[src/rtl/spi_slave_rx_tx.sv]
// ---------------------------------------------------------------------------
// spi_slave_rx_tx
//
// SPI slave for the far end of the bus driven by our SPI master FSM. Every bus
// input (sclk, cs, mosi) is brought into the local clk domain through a
// synchronizer chain, so no flop is ever clocked by sclk. Received bytes leave
// on a valid/ready stream, and the byte to send back is taken from a one-entry
// TX buffer that is filled through a valid/ready handshake.
//
// Bit order is MSB first. The master drives mosi on the sclk rising edge and
// samples miso on the sclk falling edge. The slave samples mosi and moves miso
// on to the next bit when it detects the sclk falling edge.
//
// Parameters
//   DATA_W       bits per frame
//   SYNC_STAGES  flops per synchronizer on sclk, cs and mosi (must be >= 2)
//   TX_IDLE      byte shifted out when the TX buffer is empty at frame start
//
// Ports
//   clk          system clock; all logic runs on its rising edge
//   rst          asynchronous, active-high reset
//   sclk         SPI clock from the master, idles low
//   cs           SPI chip select, active low
//   mosi         master-out data
//   miso         slave-out data, always driven (0 while idle)
//   tx_data      byte to send in the next frame
//   tx_valid     tx_data valid
//   tx_ready     TX buffer empty; the buffer is written on tx_valid & tx_ready
//   rx_data      last complete received byte
//   rx_valid     rx_data valid, held until rx_ready
//   rx_ready     consumer accepts rx_data
//   busy         a frame is in progress
//   overrun      sticky: a byte completed while the previous one was unread
//   frame_err    one-cycle pulse: cs went high before a full byte arrived
//   tx_underrun  one-cycle pulse: a frame started with the TX buffer empty
// ---------------------------------------------------------------------------
module spi_slave_rx_tx #(
   parameter int                SYNC_STAGES = 2,
   parameter int                DATA_W      = 8,
   parameter logic [DATA_W-1:0] TX_IDLE     = 8'hFF
) (
   input  logic              clk,
   input  logic              rst,
   input  logic              sclk,
   input  logic              cs,
   input  logic              mosi,
   output logic              miso,
   input  logic [DATA_W-1:0] tx_data,
   input  logic              tx_valid,
   output logic              tx_ready,
   output logic [DATA_W-1:0] rx_data,
   output logic              rx_valid,
   input  logic              rx_ready,
   output logic              busy,
   output logic              overrun,
   output logic              frame_err,
   output logic              tx_underrun
);

   localparam int CNT_W = $clog2(DATA_W + 1);

   localparam logic [1:0] ST_IDLE  = 2'd0;
   localparam logic [1:0] ST_SHIFT = 2'd1;
   localparam logic [1:0] ST_HOLD  = 2'd2;

   logic [1:0]             state;
   logic [CNT_W-1:0]       bit_cnt;
   logic [DATA_W-1:0]      tx_shift;
   logic [DATA_W-2:0]      rx_shift;
   logic [DATA_W-1:0]      tx_buf;
   logic                   tx_full;

   logic [SYNC_STAGES-1:0] sclk_sync;
   logic [SYNC_STAGES-1:0] cs_sync;
   logic [SYNC_STAGES-1:0] mosi_sync;
   logic                   sclk_d;
   logic                   cs_d;

   logic                   sclk_s;
   logic                   cs_s;
   logic                   mosi_s;
   logic                   sclk_fall;
   logic                   cs_fall;
   logic                   cs_rise;
   logic                   last_bit;
   logic                   tx_wr;
   logic                   tx_load;

   // Synchronizer chains plus one history flop each for sclk and cs. mosi goes
   // through the same number of stages as sclk, so the mosi value seen in the
   // sclk_fall detection cycle is the one the master launched on the preceding
   // rising edge. Reset puts every chain in the idle bus state (sclk low,
   // cs high, mosi low), so leaving reset never looks like a bus edge.
   always_ff @(posedge clk or posedge rst) begin
      if (rst) begin
         sclk_sync <= '0;
         cs_sync   <= '1;
         mosi_sync <= '0;
         sclk_d    <= 1'b0;
         cs_d      <= 1'b1;
      end else begin
         sclk_sync <= {sclk_sync[SYNC_STAGES-2:0], sclk};
         cs_sync   <= {cs_sync[SYNC_STAGES-2:0], cs};
         mosi_sync <= {mosi_sync[SYNC_STAGES-2:0], mosi};
         sclk_d    <= sclk_sync[SYNC_STAGES-1];
         cs_d      <= cs_sync[SYNC_STAGES-1];
      end
   end

   // Edge strobes are high for exactly one clk: the first cycle in which the
   // history flop disagrees with the synchronized value. tx_load marks the
   // cycle in which a frame starts and the TX buffer is drained.
   always_comb begin
      sclk_s    = sclk_sync[SYNC_STAGES-1];
      cs_s      = cs_sync[SYNC_STAGES-1];
      mosi_s    = mosi_sync[SYNC_STAGES-1];
      sclk_fall = sclk_d & ~sclk_s;
      cs_fall   = cs_d & ~cs_s;
      cs_rise   = ~cs_d & cs_s;
      last_bit  = (bit_cnt == CNT_W'(DATA_W - 1));
      tx_wr     = tx_valid & ~tx_full;
      tx_load   = (state == ST_IDLE) & cs_fall;
   end

   // One-entry TX buffer. A frame start empties it. A write that lands in the
   // same cycle as a frame start is only possible when the buffer was already
   // empty; that frame then sends TX_IDLE and the written byte stays for the
   // next frame.
   always_ff @(posedge clk or posedge rst) begin
      if (rst) begin
         tx_buf  <= '0;
         tx_full <= 1'b0;
      end else begin
         if (tx_wr) begin
            tx_buf <= tx_data;
         end
         if (tx_load) begin
            tx_full <= tx_wr;
         end else begin
            tx_full <= tx_full | tx_wr;
         end
      end
   end

   // Frame state machine together with the shift registers and the RX stream
   // handshake. While SHIFT is active, cs_rise takes priority over a
   // simultaneous sclk_fall, so a frame cut short never completes a byte by
   // accident. The last falling edge does not shift the TX register, so miso
   // keeps showing the final bit throughout HOLD. An RX accept and a new byte
   // completing in the same cycle leave rx_valid set: the later nonblocking
   // assignment wins.
   always_ff @(posedge clk or posedge rst) begin
      if (rst) begin
         state       <= ST_IDLE;
         bit_cnt     <= '0;
         tx_shift    <= '0;
         rx_shift    <= '0;
         rx_data     <= '0;
         rx_valid    <= 1'b0;
         overrun     <= 1'b0;
         frame_err   <= 1'b0;
         tx_underrun <= 1'b0;
      end else begin
         frame_err   <= 1'b0;
         tx_underrun <= 1'b0;

         if (rx_valid && rx_ready) begin
            rx_valid <= 1'b0;
         end

         case (state)
            ST_IDLE: begin
               if (cs_fall) begin
                  state    <= ST_SHIFT;
                  bit_cnt  <= '0;
                  rx_shift <= '0;
                  if (tx_full) begin
                     tx_shift <= tx_buf;
                  end else begin
                     tx_shift    <= TX_IDLE;
                     tx_underrun <= 1'b1;
                  end
               end
            end

            ST_SHIFT: begin
               if (cs_rise) begin
                  frame_err <= 1'b1;
                  state     <= ST_IDLE;
               end else if (sclk_fall) begin
                  bit_cnt <= bit_cnt + CNT_W'(1);
                  if (last_bit) begin
                     rx_data  <= {rx_shift, mosi_s};
                     rx_valid <= 1'b1;
                     if (rx_valid && !rx_ready) begin
                        overrun <= 1'b1;
                     end
                     state <= ST_HOLD;
                  end else begin
                     rx_shift <= {rx_shift[DATA_W-3:0], mosi_s};
                     tx_shift <= {tx_shift[DATA_W-2:0], 1'b0};
                  end
               end
            end

            ST_HOLD: begin
               if (cs_rise) begin
                  state <= ST_IDLE;
               end
            end

            default: begin
               state <= ST_IDLE;
            end
         endcase
      end
   end

   // miso is driven straight from the TX register's MSB and forced low while
   // idle, so it moves one clk after each detected edge, just as a registered
   // output would.
   always_comb begin
      busy     = (state != ST_IDLE);
      miso     = busy & tx_shift[DATA_W-1];
      tx_ready = ~tx_full;
   end

endmodule
[config.mk]
export PLATFORM = ihp-sg13g2
export DESIGN_NAME = spi_slave_rx_tx
export DESIGN_NICKNAME = d
export VERILOG_FILES = /design/src/rtl/spi_slave_rx_tx.sv
export SDC_FILE = /design/constraint.sdc
export NUM_CORES = 1
export LEC_CHECK = 0
export BUFFER_PORTS_ARGS = -buffer_cell sg13g2_buf_2
export CAP_MARGIN = 20
export CELL_PAD_IN_SITES_DETAIL_PLACEMENT = 2
export CELL_PAD_IN_SITES_GLOBAL_PLACEMENT = 2
export CORE_UTILIZATION = 36
export DETAILED_ROUTE_END_ITERATION = 6
export PLACE_DENSITY = 0.75
export SYNTH_ARGS = -nofsm -noshare
export SYNTH_HDL_FRONTEND = slang
export SYNTH_SLANG_ARGS = --single-unit
[constraint.sdc]
create_clock -name clk -period 1.2 [get_ports clk]
set_clock_uncertainty 0.2 [all_clocks]
set_input_delay 0.06 -clock clk [delete_from_list [all_inputs] [get_ports clk]]
set_output_delay 0.06 -clock clk [all_outputs]
set_load 0.02 [all_outputs]
==> flow_summary.json, run 1 <==
{
  "worst_slew_pin_slew_ns": 0.223,
  "cts_sinks": 50,
  "finalSetupTns_ns": 0,
  "worstSkewPairLatency_ns": 0.24,
  "rr_startpoint": "sclk_d",
  "p_clk_share_pct": 15.9,
  "core_mm2": 0.0100,
  "antenna_found_initial": 0,
  "power.share.sequential_pct": 66.8,
  "start_kind": "flop",
  "fin_crit_ns": 1.18,
  "grt_overflow": 0,
  "ys_seq_area_share_pct": 64.2,
  "floorplan.die_area_mm2": 0.0190,
  "crit_slowest_cell": "dfrbpq_1",
  "start_util_pct": 38.0,
  "synth_cells": 181,
  "crit_family": "simple AND/OR/NAND/NOR gates",
  "synth-seq-cells": 50,
  "drt_iter0_markers": 83,
  "p_switching_uw": 850,
  "clk_pin_slew_ns": 0.05,
  "cts_tree": "built",
  "syn_to_final_growth_pct": 28.7,
  "via_per_inst": 5.56,
  "route.metal3.wl_um": 3060,
  "finalMaxSlewViolations": 0,
  "worstReg2RegEnd": "tx_shift[5]",
  "fill_cells": 612,
  "slew_headroom_pct": 91.1,
  "holdPathEnd": "sclk_sync[1]",
  "numCtsBuffers": 9,
  "grt_util_all_layers_pct": 5.12,
  "synth_fp_nets": 196,
  "slowest_delay_ns": 0.19,
  "ant_nets": 0,
  "multi_input_area_mm2": 0.00128,
  "num_io_pins": 30,
  "total_power_uw": 4260,
  "holdWs_ns": 0.000844,
  "num_vias": 1547,
  "power.density_mw_per_mm2": 868,
  "hold_start": "sclk_sync[0]",
  "regArea_mm2": 0.00245,
  "cp_cell_sequence": "nor2b_2 > nand3_1 > o21ai_1 > buf_4 > mux2_1",
  "grt_pass1_wl_um": 11000,
  "syn_area_mm2": 0.00382,
  "dr.pass1.iters": 4,
  "syn_avg_cell_area_um2": 21.1,
  "wl_metal4_um": 29,
  "synth_cell_type_count": 23,
  "nets": 288,
  "drv_fanout": 0,
  "max_clock_freq_ghz": 0.846,
  "cp_max_fo": 7,
  "p_comb_share_pct": 17.3,
  "htree_levels": 3,
  "layout_setup_ws_ns": 0.0180,
  "grt_max_degree": 9,
  "reg2reg_slack_ns": 0.02,
  "hold_viol": 0,
  "worstHoldPathType": "flop to flop",
  "power.internal_uw": 3410,
  "rsz0062_at_grt": "true",
  "grt_pass1_vias": 1709,
  "critPathCaptureType": "flop",
  "portBuffers": 29,
  "path_class": "flop to flop",
  "wl_metal2_um": 4120,
  "fin_crit_sh_pct": 98.5,
  "wirelength_um": 7210,
  "drive_gt1_share_pct": 26.6,
  "place_congestion": 0.491,
  "die_w_um": 138,
  "drv_cap": 0,
  "wl_per_cell_um": 25.9,
  "yosys_warnings": 1,
  "utilization_pct": 48.9,
  "crit_required_ns": 1.12,
  "crit_arrival_ns": 1.10,
  "die_height_um": 138,
  "power_leakage_uw": 0.347,
  "ir_drop_v": 0.00908,
  "drc": 0,
  "tap_cells": 0,
  "cts_buffer_depth": 2,
  "run_status": "finished clean",
  "cp_num_buf_inv": 1,
  "r2r_cells": 5,
  "swShare_pct": 19.9,
  "setup_violations": 0,
  "antennaDiodeCount": 0,
  "cts-root-buf": "buf_4",
  "rows": 26,
  "hold_depth": 0,
  "place.detailed.hpwl_um": 5060,
  "dp_slack_ns": -0.0108
}
## cells in the final DEF (no fill, tap or decap), types with 2 or more instances in the layout
| cell | n |
|---|---|
| a21o_1 | 2 |
| a21oi_1 | 2 |
| and2_1 | 2 |
| buf_1 | 30 |
| buf_2 | 37 |
| buf_4 | 13 |
| buf_8 | 4 |
| dfrbpq_1 | 47 |
| dfrbpq_2 | 3 |
| dlygate4sd3_1 | 14 |
| inv_1 | 18 |
| inv_2 | 2 |
| mux2_1 | 23 |
| nand2_1 | 12 |
| nand2b_1 | 4 |
| nand2b_2 | 3 |
| nand3_1 | 11 |
| nand3b_1 | 2 |
| nor2_1 | 4 |
| nor2_2 | 3 |
| nor2b_1 | 2 |
| nor2b_2 | 3 |
| nor3_2 | 2 |
| nor4_2 | 2 |
| o21ai_1 | 28 |
## flip-flops by register name, summed over array words and instances, names as in the netlist, 2 cells and up
register   count
tx_shift       8
bit_cnt        4
cs_sync        2
rx_shift       7
rx_data        8
state          2
tx_buf         8
mosi_sync      2
sclk_sync      2
## how the worst max path moves through the flow
| stage | startpoint | endpoint | slack, ns | cells past startpoint |
|---|---|---|---|---|
| CTS | state[0] | tx_shift[5] | 0.001 | 5 |
| finish | sclk_d | tx_shift[5] | 0.02 | 5 |
| detailed placement | state[0] | tx_shift[2] | -0.01 | 5 |
| floorplan | state[0] | tx_shift[1] | -0.02 | 5 |
| global route | bit_cnt[0] | bit_cnt[3] | -0.06 | 5 |
| global placement | sclk_d | tx_shift[2] | 0.04 | 5 |
## power by group through the flow
stage          Combinational, uW  Sequential (uW)  Clock, uW
3_3_place_gp                 633             2870          0
2_1_floorplan                461             2830          0
6_report                     738             2850        677
3_5_place_dp                 660             2880          0
4_1_cts                      699             2850        706
5_1_grt                      817             2880        764
## repair_timing
item | 4_1_cts | 5_1_grt
resized for setup | 3 | 18
hold buffers | 14 | 0
setup endpoints to repair | 13 | 28
pin swaps | 2 | 5
hold endpoints to repair | 24 | 0
setup buffers | 3 | 9
cloned | 0 | 0
## kinds of logic after synthesis
kind of cell              Yosys count  share of synthesized area, %
and+or+nand+nor                    53                          12.5
DFF                                50                          64.2
AOI/OAI and AO/OA                  33                          8.17
muxes                              23                          10.9
buffers and inverters              21                          3.90
xor gates and xnor gates            1                         0.380
## Yosys cell counts
cell type  instances  area (um^2)
buf_4              3         43.5
nor2b_2            1         12.7
a21oi_1            2         18.1
dfrbpq_1          50         2450
nor4_1             2         21.8
nor2b_1            4         36.3
nor3_2             1         16.3
buf_1              4         29.0
nand3_1           11         99.8
a221oi_1           1         14.5
o21ai_1           28          254
nor2_2             1         10.9
xnor2_1            1         14.5
a21o_1             2         25.4
nand3b_1           2         25.4
nand2b_2           1         14.5
mux2_1            23          417
nor3_1             2         18.1
nor2_1             6         43.5
nand2b_1           6         54.4
and2_1             3         27.2
inv_1             14         76.2
nand2_1           13         94.3
## through the flow
stage | instance area, um^2 | cells
floorplan | 3820 | 181
global placement | 4310 | 236
detailed placement | 4310 | 236
CTS | 4740 | 269
global route | 4910 | 278
finish | 4910 | 278
## per-layer routing
metal   share of wire (%)  GRT usage, %
Metal3                 42          8.23
Metal5                  0             0
Metal2                 57          12.8
Metal4               0.40             0
## layout make-up
| cell class | instances | share of cell area [%] |
|---|---|---|
| sequential | 50 | 50.0 |
| multi-input combinational | 110 | 26.0 |
| timing repair buffer | 88 | 18.9 |
| clock buffer | 10 | 2.81 |
| inverter | 14 | 1.63 |
| clock inverter | 6 | 0.665 |
(Power assumes the default switching activity.)
==> run 2, diff against run 1 <==
- ABC_AREA: unset -> 1
- CORE_UTILIZATION: 36 -> 34
- PLACE_DENSITY: 0.75 -> 0.74
==> flow_summary.json, run 2 <==
{
  "start_kind": "flop",
  "synth_top_cell_by_area": "dfrbpq_1",
  "setup_violations": 0,
  "synth.most_common_cell": "nand2_1",
  "crit_arrival_ns": 1.09,
  "htree_levels": 3,
  "cts_buffer_depth": 2,
  "cts-root-buf": "buf_4",
  "floorplan.die_area_mm2": 0.0202,
  "via_per_inst": 5.15,
  "final_common_cell": "nand2_1",
  "drt_iter0_markers": 36,
  "synth_cell_type_count": 19,
  "synthFlopType": "dfrbpq_1",
  "fin_crit_sh_pct": 98.6,
  "finalSetupTns_ns": 0,
  "antennaDiodeCount": 0,
  "portBuffers": 29,
  "rr_startpoint": "state[0]",
  "place_congestion": 0.493,
  "grt_max_degree": 9,
  "critPathCapture": "rx_data[5]",
  "max_clock_freq_ghz": 0.845,
  "hold_start": "cs_sync[0]",
  "nets": 330,
  "ant_nets": 0,
  "power_leakage_uw": 0.392,
  "reg2reg_slack_ns": 0.02,
  "grt_util_all_layers_pct": 5.09,
  "synth_cells": 224,
  "netlist.area_leader.share_pct": 62.7,
  "place.detailed.hpwl_um": 5310,
  "rsz0062_at_grt": "true",
  "cp_max_fo": 8,
  "violations": "hold timing",
  "num_io_pins": 30,
  "drc": 0,
  "crit_slowest_cell": "dfrbpq_2",
  "wirelength_um": 6970,
  "tap_cells": 0,
  "core_mm2": 0.0109,
  "fill_cells": 691,
  "drv_cap": 0,
  "synth_fp_nets": 239,
  "cp_cell_sequence": "inv_2 > nor2_2 > inv_4 > nor3_2 > nand2_2 > buf_4 > o21ai_1",
  "worstReg2RegEnd": "rx_data[5]",
  "syn_avg_cell_area_um2": 17.4,
  "antenna_found_initial": 0,
  "syn_to_final_growth_pct": 27.9,
  "run_status": "finished with violations",
  "die_height_um": 142,
  "slowest_delay_ns": 0.20,
  "layout_setup_ws_ns": 0.0172,
  "start_util_pct": 35.9,
  "rows": 27,
  "drv_fanout": 0,
  "cts_tree": "built",
  "ir_drop_v": 0.00624,
  "die_w_um": 142,
  "fin_area_mm2": 0.00500,
  "layout_common_cells": "56 x nand2_1, 46 x dfrbpq_1, 37 x buf_2, 30 x inv_1, 28 x o21ai_1",
  "crit_required_ns": 1.11,
  "power.density_mw_per_mm2": 941,
  "holdWs_ns": -0.000683,
  "dr.pass1.iters": 4,
  "route.metal3.wl_um": 2890,
  "reg_top3": "rx_data x8, tx_buf x8, tx_shift x8",
  "drive_gt1_share_pct": 25.0,
  "total_power_uw": 4710,
  "worstSkewPairLatency_ns": 0.24,
  "yosys_warnings": 1,
  "critPathCaptureType": "flop",
  "r2r_cells": 7,
  "dp_slack_ns": -0.00662,
  "num_vias": 1648,
  "grt_pass1_vias": 1859,
  "yosys-top-cells-area": "dfrbpq_1 63%, nand2_1 11%, o21ai_1 6.5%, nand3_1 4.4%, inv_1 3.8%",
  "finalMaxSlewViolations": 0,
  "cts_sinks": 50,
  "fin_crit_ns": 1.18,
  "clk_pin_slew_ns": 0.05,
  "syn_area_mm2": 0.00391,
  "wl_metal2_um": 4070,
  "slew_headroom_pct": 90.4,
  "crit_path_start": "state[0]",
  "hold_viol": 1,
  "worstHoldPathType": "flop to flop",
  "grt_pass1_wl_um": 11400,
  "grt_overflow": 0,
  "numCtsBuffers": 9,
  "synth-seq-cells": 50,
  "ys_seq_area_share_pct": 62.7,
  "yosys-top-cells-count": "61 x nand2_1, 50 x dfrbpq_1, 28 x o21ai_1",
  "worst_slew_pin_slew_ns": 0.242,
  "path_class": "flop to flop",
  "wl_per_cell_um": 21.8,
  "wl_metal4_um": 10,
  "placed_area_mm2": 0.00439,
  "utilization_pct": 46.0
}
## run 2: critical path, delay by kind of cell, from the launching register on
family,cells,cell delay [ns]
compound gates,1,0.08
buf+inv,3,0.22
flops,1,0.20
simple gates,3,0.36
## run 2: through the flow
stage / hold WS [ns] / instances
CTS: 0.00156 / 313
global route: 0.00374 / 320
detailed placement: -0.0483 / 281
finish: -0.000683 / 320
floorplan: -0.108 / 224
global placement: -0.0487 / 281
## run 2: layout make-up
class,instances,area [um^2],area share [%]
Sequential cell,50,2460,49.1
Multi-Input combinational cell,139,1260,25.3
Timing Repair Buffer,86,938,18.8
Inverter,29,171,3.41
Clock buffer,10,138,2.76
Clock inverter,6,32.7,0.653
## run 2: timing repair
action / CTS / global route
setup buffers: 0 / 7
hold buffers: 16 / 0
endpoints found under the hold margin: 17 / 0
setup endpoints to repair: 14 / 27
gates resized for setup: 2 / 25
pin swaps: 0 / 7
## run 2: cell families (layout without fill, tap and decap cells)
logic type      count (synthesis)  after routing  synth area share, %
buf+inv                        35            131                 5.94
flops                          50             50                 62.7
compound gates                 31             31                 7.20
mux                             8              8                 3.71
simple gates                  100            100                 20.5
## run 2: worst min path at each step
stage,end,slack (ns),cells past startpoint
floorplan,mosi_sync[0],-0.11,0
global placement,sclk_sync[0],-0.05,1
detailed placement,sclk_sync[0],-0.05,1
CTS,cs_sync[1],0.002,0
global route,cs_sync[1],0.004,0
finish,cs_sync[1],-0.0007,0
## run 2: power by group
part           switching (uW)  internal [uW]
combinational             616            546
sequential                122           2740
clock                     376            301
## run 2: per-layer routing
layer / up-vias / GRT usage (%) / part of all wire, %
Metal4: 0 / 0 / 0.14
Metal2: 700 / 13.2 / 58
Metal5: - / 0 / 0
Metal3: 6 / 7.77 / 41
Metal1: 942 / - / -
==> run 3, diff against run 2 <==
- SETUP_SLACK_MARGIN: unset -> 0.2
==> flow_summary.json, run 3 (synthesis gave the netlist of run 2 again) <==
{
  "run_status": "finished with violations",
  "violations": "hold timing, setup timing",
  "holdWs_ns": -0.00699,
  "ant_nets": 0,
  "cts_sinks": 50,
  "nets": 337,
  "place.detailed.hpwl_um": 5470,
  "num_io_pins": 30,
  "drv_fanout": 0,
  "antennaDiodeCount": 0,
  "grt_pass1_wl_um": 12800,
  "grt_pass1_vias": 2002,
  "r2r_cells": 9,
  "max_clock_freq_ghz": 0.826,
  "rsz0062_at_grt": "true",
  "grt_util_all_layers_pct": 5.74,
  "route.metal3.wl_um": 3170,
  "cts_buffer_depth": 2,
  "syn_to_final_growth_pct": 37.0,
  "dp_cells": 280,
  "numCtsBuffers": 9,
  "final_common_cell": "dfrbpq_1",
  "place_congestion": 0.480,
  "drt_iter0_markers": 72,
  "floorplan.die_area_mm2": 0.0202,
  "die_height_um": 142,
  "setup_violations": 1,
  "worst_slew_pin_slew_ns": 0.254,
  "fin_crit_sh_pct": 101,
  "drive_gt1_share_pct": 37.9,
  "via_per_inst": 5.31,
  "crit_required_ns": 1.12,
  "wl_per_cell_um": 25.0,
  "drc": 0,
  "num_vias": 1737,
  "layout_common_cells": "45 x dfrbpq_1, 37 x nand2_2, 36 x buf_2",
  "power_leakage_uw": 0.375,
  "cts_tree": "built",
  "utilization_pct": 49.2,
  "cp_max_fo": 5,
  "ir_drop_v": 0.00714,
  "worstReg2RegEnd": "tx_shift[0]",
  "wirelength_um": 8180,
  "wl_metal2_um": 4950,
  "power.density_mw_per_mm2": 958,
  "clk_pin_slew_ns": 0.05,
  "start_kind": "flop",
  "rr_startpoint": "state[1]",
  "wl_metal4_um": 62,
  "htree_levels": 3,
  "tap_cells": 0,
  "crit_arrival_ns": 1.13,
  "reg_top3": "rx_data x8, tx_buf x8, tx_shift x8",
  "layout_setup_ws_ns": -0.0108,
  "die_w_um": 142,
  "rows": 27,
  "total_power_uw": 5130,
  "stdcell_count": 327,
  "start_util_pct": 35.9,
  "antenna_found_initial": 0,
  "reg2reg_slack_ns": -0.01,
  "critPathCaptureType": "flop",
  "worstHoldPathType": "primary input to asynchronous set/reset pin",
  "dr.pass1.iters": 4,
  "finalMaxSlewViolations": 0,
  "grt_max_degree": 9,
  "fin_crit_ns": 1.21,
  "path_class": "flop to flop",
  "worstSkewPairLatency_ns": 0.24,
  "core_mm2": 0.0109,
  "grt_overflow": 0,
  "portBuffers": 29,
  "cts-root-buf": "buf_4",
  "drv_cap": 0,
  "slew_headroom_pct": 89.9,
  "hold_viol": 5
}
## run 3: through the flow
step                setup slack (ns)  TNS, ns  cell area (um^2)  hold slack, ns
floorplan                    -0.0548   -0.498              3970          -0.108
global route                 -0.0887    -1.27              5350         0.00330
global placement             0.00922        0              4440         -0.0485
detailed placement           -0.0263  -0.0999              4440         -0.0479
finish                       -0.0108  -0.0108              5350        -0.00699
CTS                         -0.00513  -0.0141              5130         0.00143
## run 3: timing repair
action                                 in CTS  in global routing
setup endpoints to repair                  43                 56
resized for setup                          30                 41
endpoints found under the hold margin      23                  0
setup buffers                              10                  5
hold buffers                               16                  0
pin swaps                                   9                 10
## run 3: worst max path at each step
| stage | end | startpoint | slack, ns |
|---|---|---|---|
| after CTS | rx_data[5] | state[0] | -0.005 |
| after detailed placement | rx_shift[6] | state[0] | -0.03 |
| after global routing | tx_shift[7] | state[1] | -0.09 |
| final | tx_shift[0] | state[1] | -0.01 |
| after global placement | rx_data[0] | state[0] | 0.009 |
| after floorplan | overrun | state[0] | -0.05 |
## run 3: layout make-up
class | count | area, um^2
Clock buffer | 10 | 138
Clock inverter | 6 | 32.7
Fill cell | 684 | 5520
Inverter | 29 | 185
Multi-Input combinational cell | 139 | 1380
Sequential cell | 50 | 2460
Timing Repair Buffer | 93 | 1160
## run 3: report_power, final
group	internal, uW	switching [uW]
combinational	773	760
clock	301	393
sequential	2750	153
total	3820	1310
## run 3: routing by layer
layer | GRT usage [%] | part of all wire [%] | up-vias
Metal4 | 0 | 0.76 | 0
Metal3 | 8.37 | 39 | 8
Metal1 | - | - | 957
Metal2 | 15.4 | 61 | 772
Metal5 | 0 | 0 | -
## run 3: worst max-delay path, stage by stage, from the launching register on
cell and delay, ns:
dfrbpq_2 0.22, nor2_2 0.07, buf_2 0.09, nand2_2 0.04
nand2_2 0.06, nor2b_2 0.08, nand2_2 0.12, buf_8 0.11
nand2_2 0.04, nand2_1 0.05
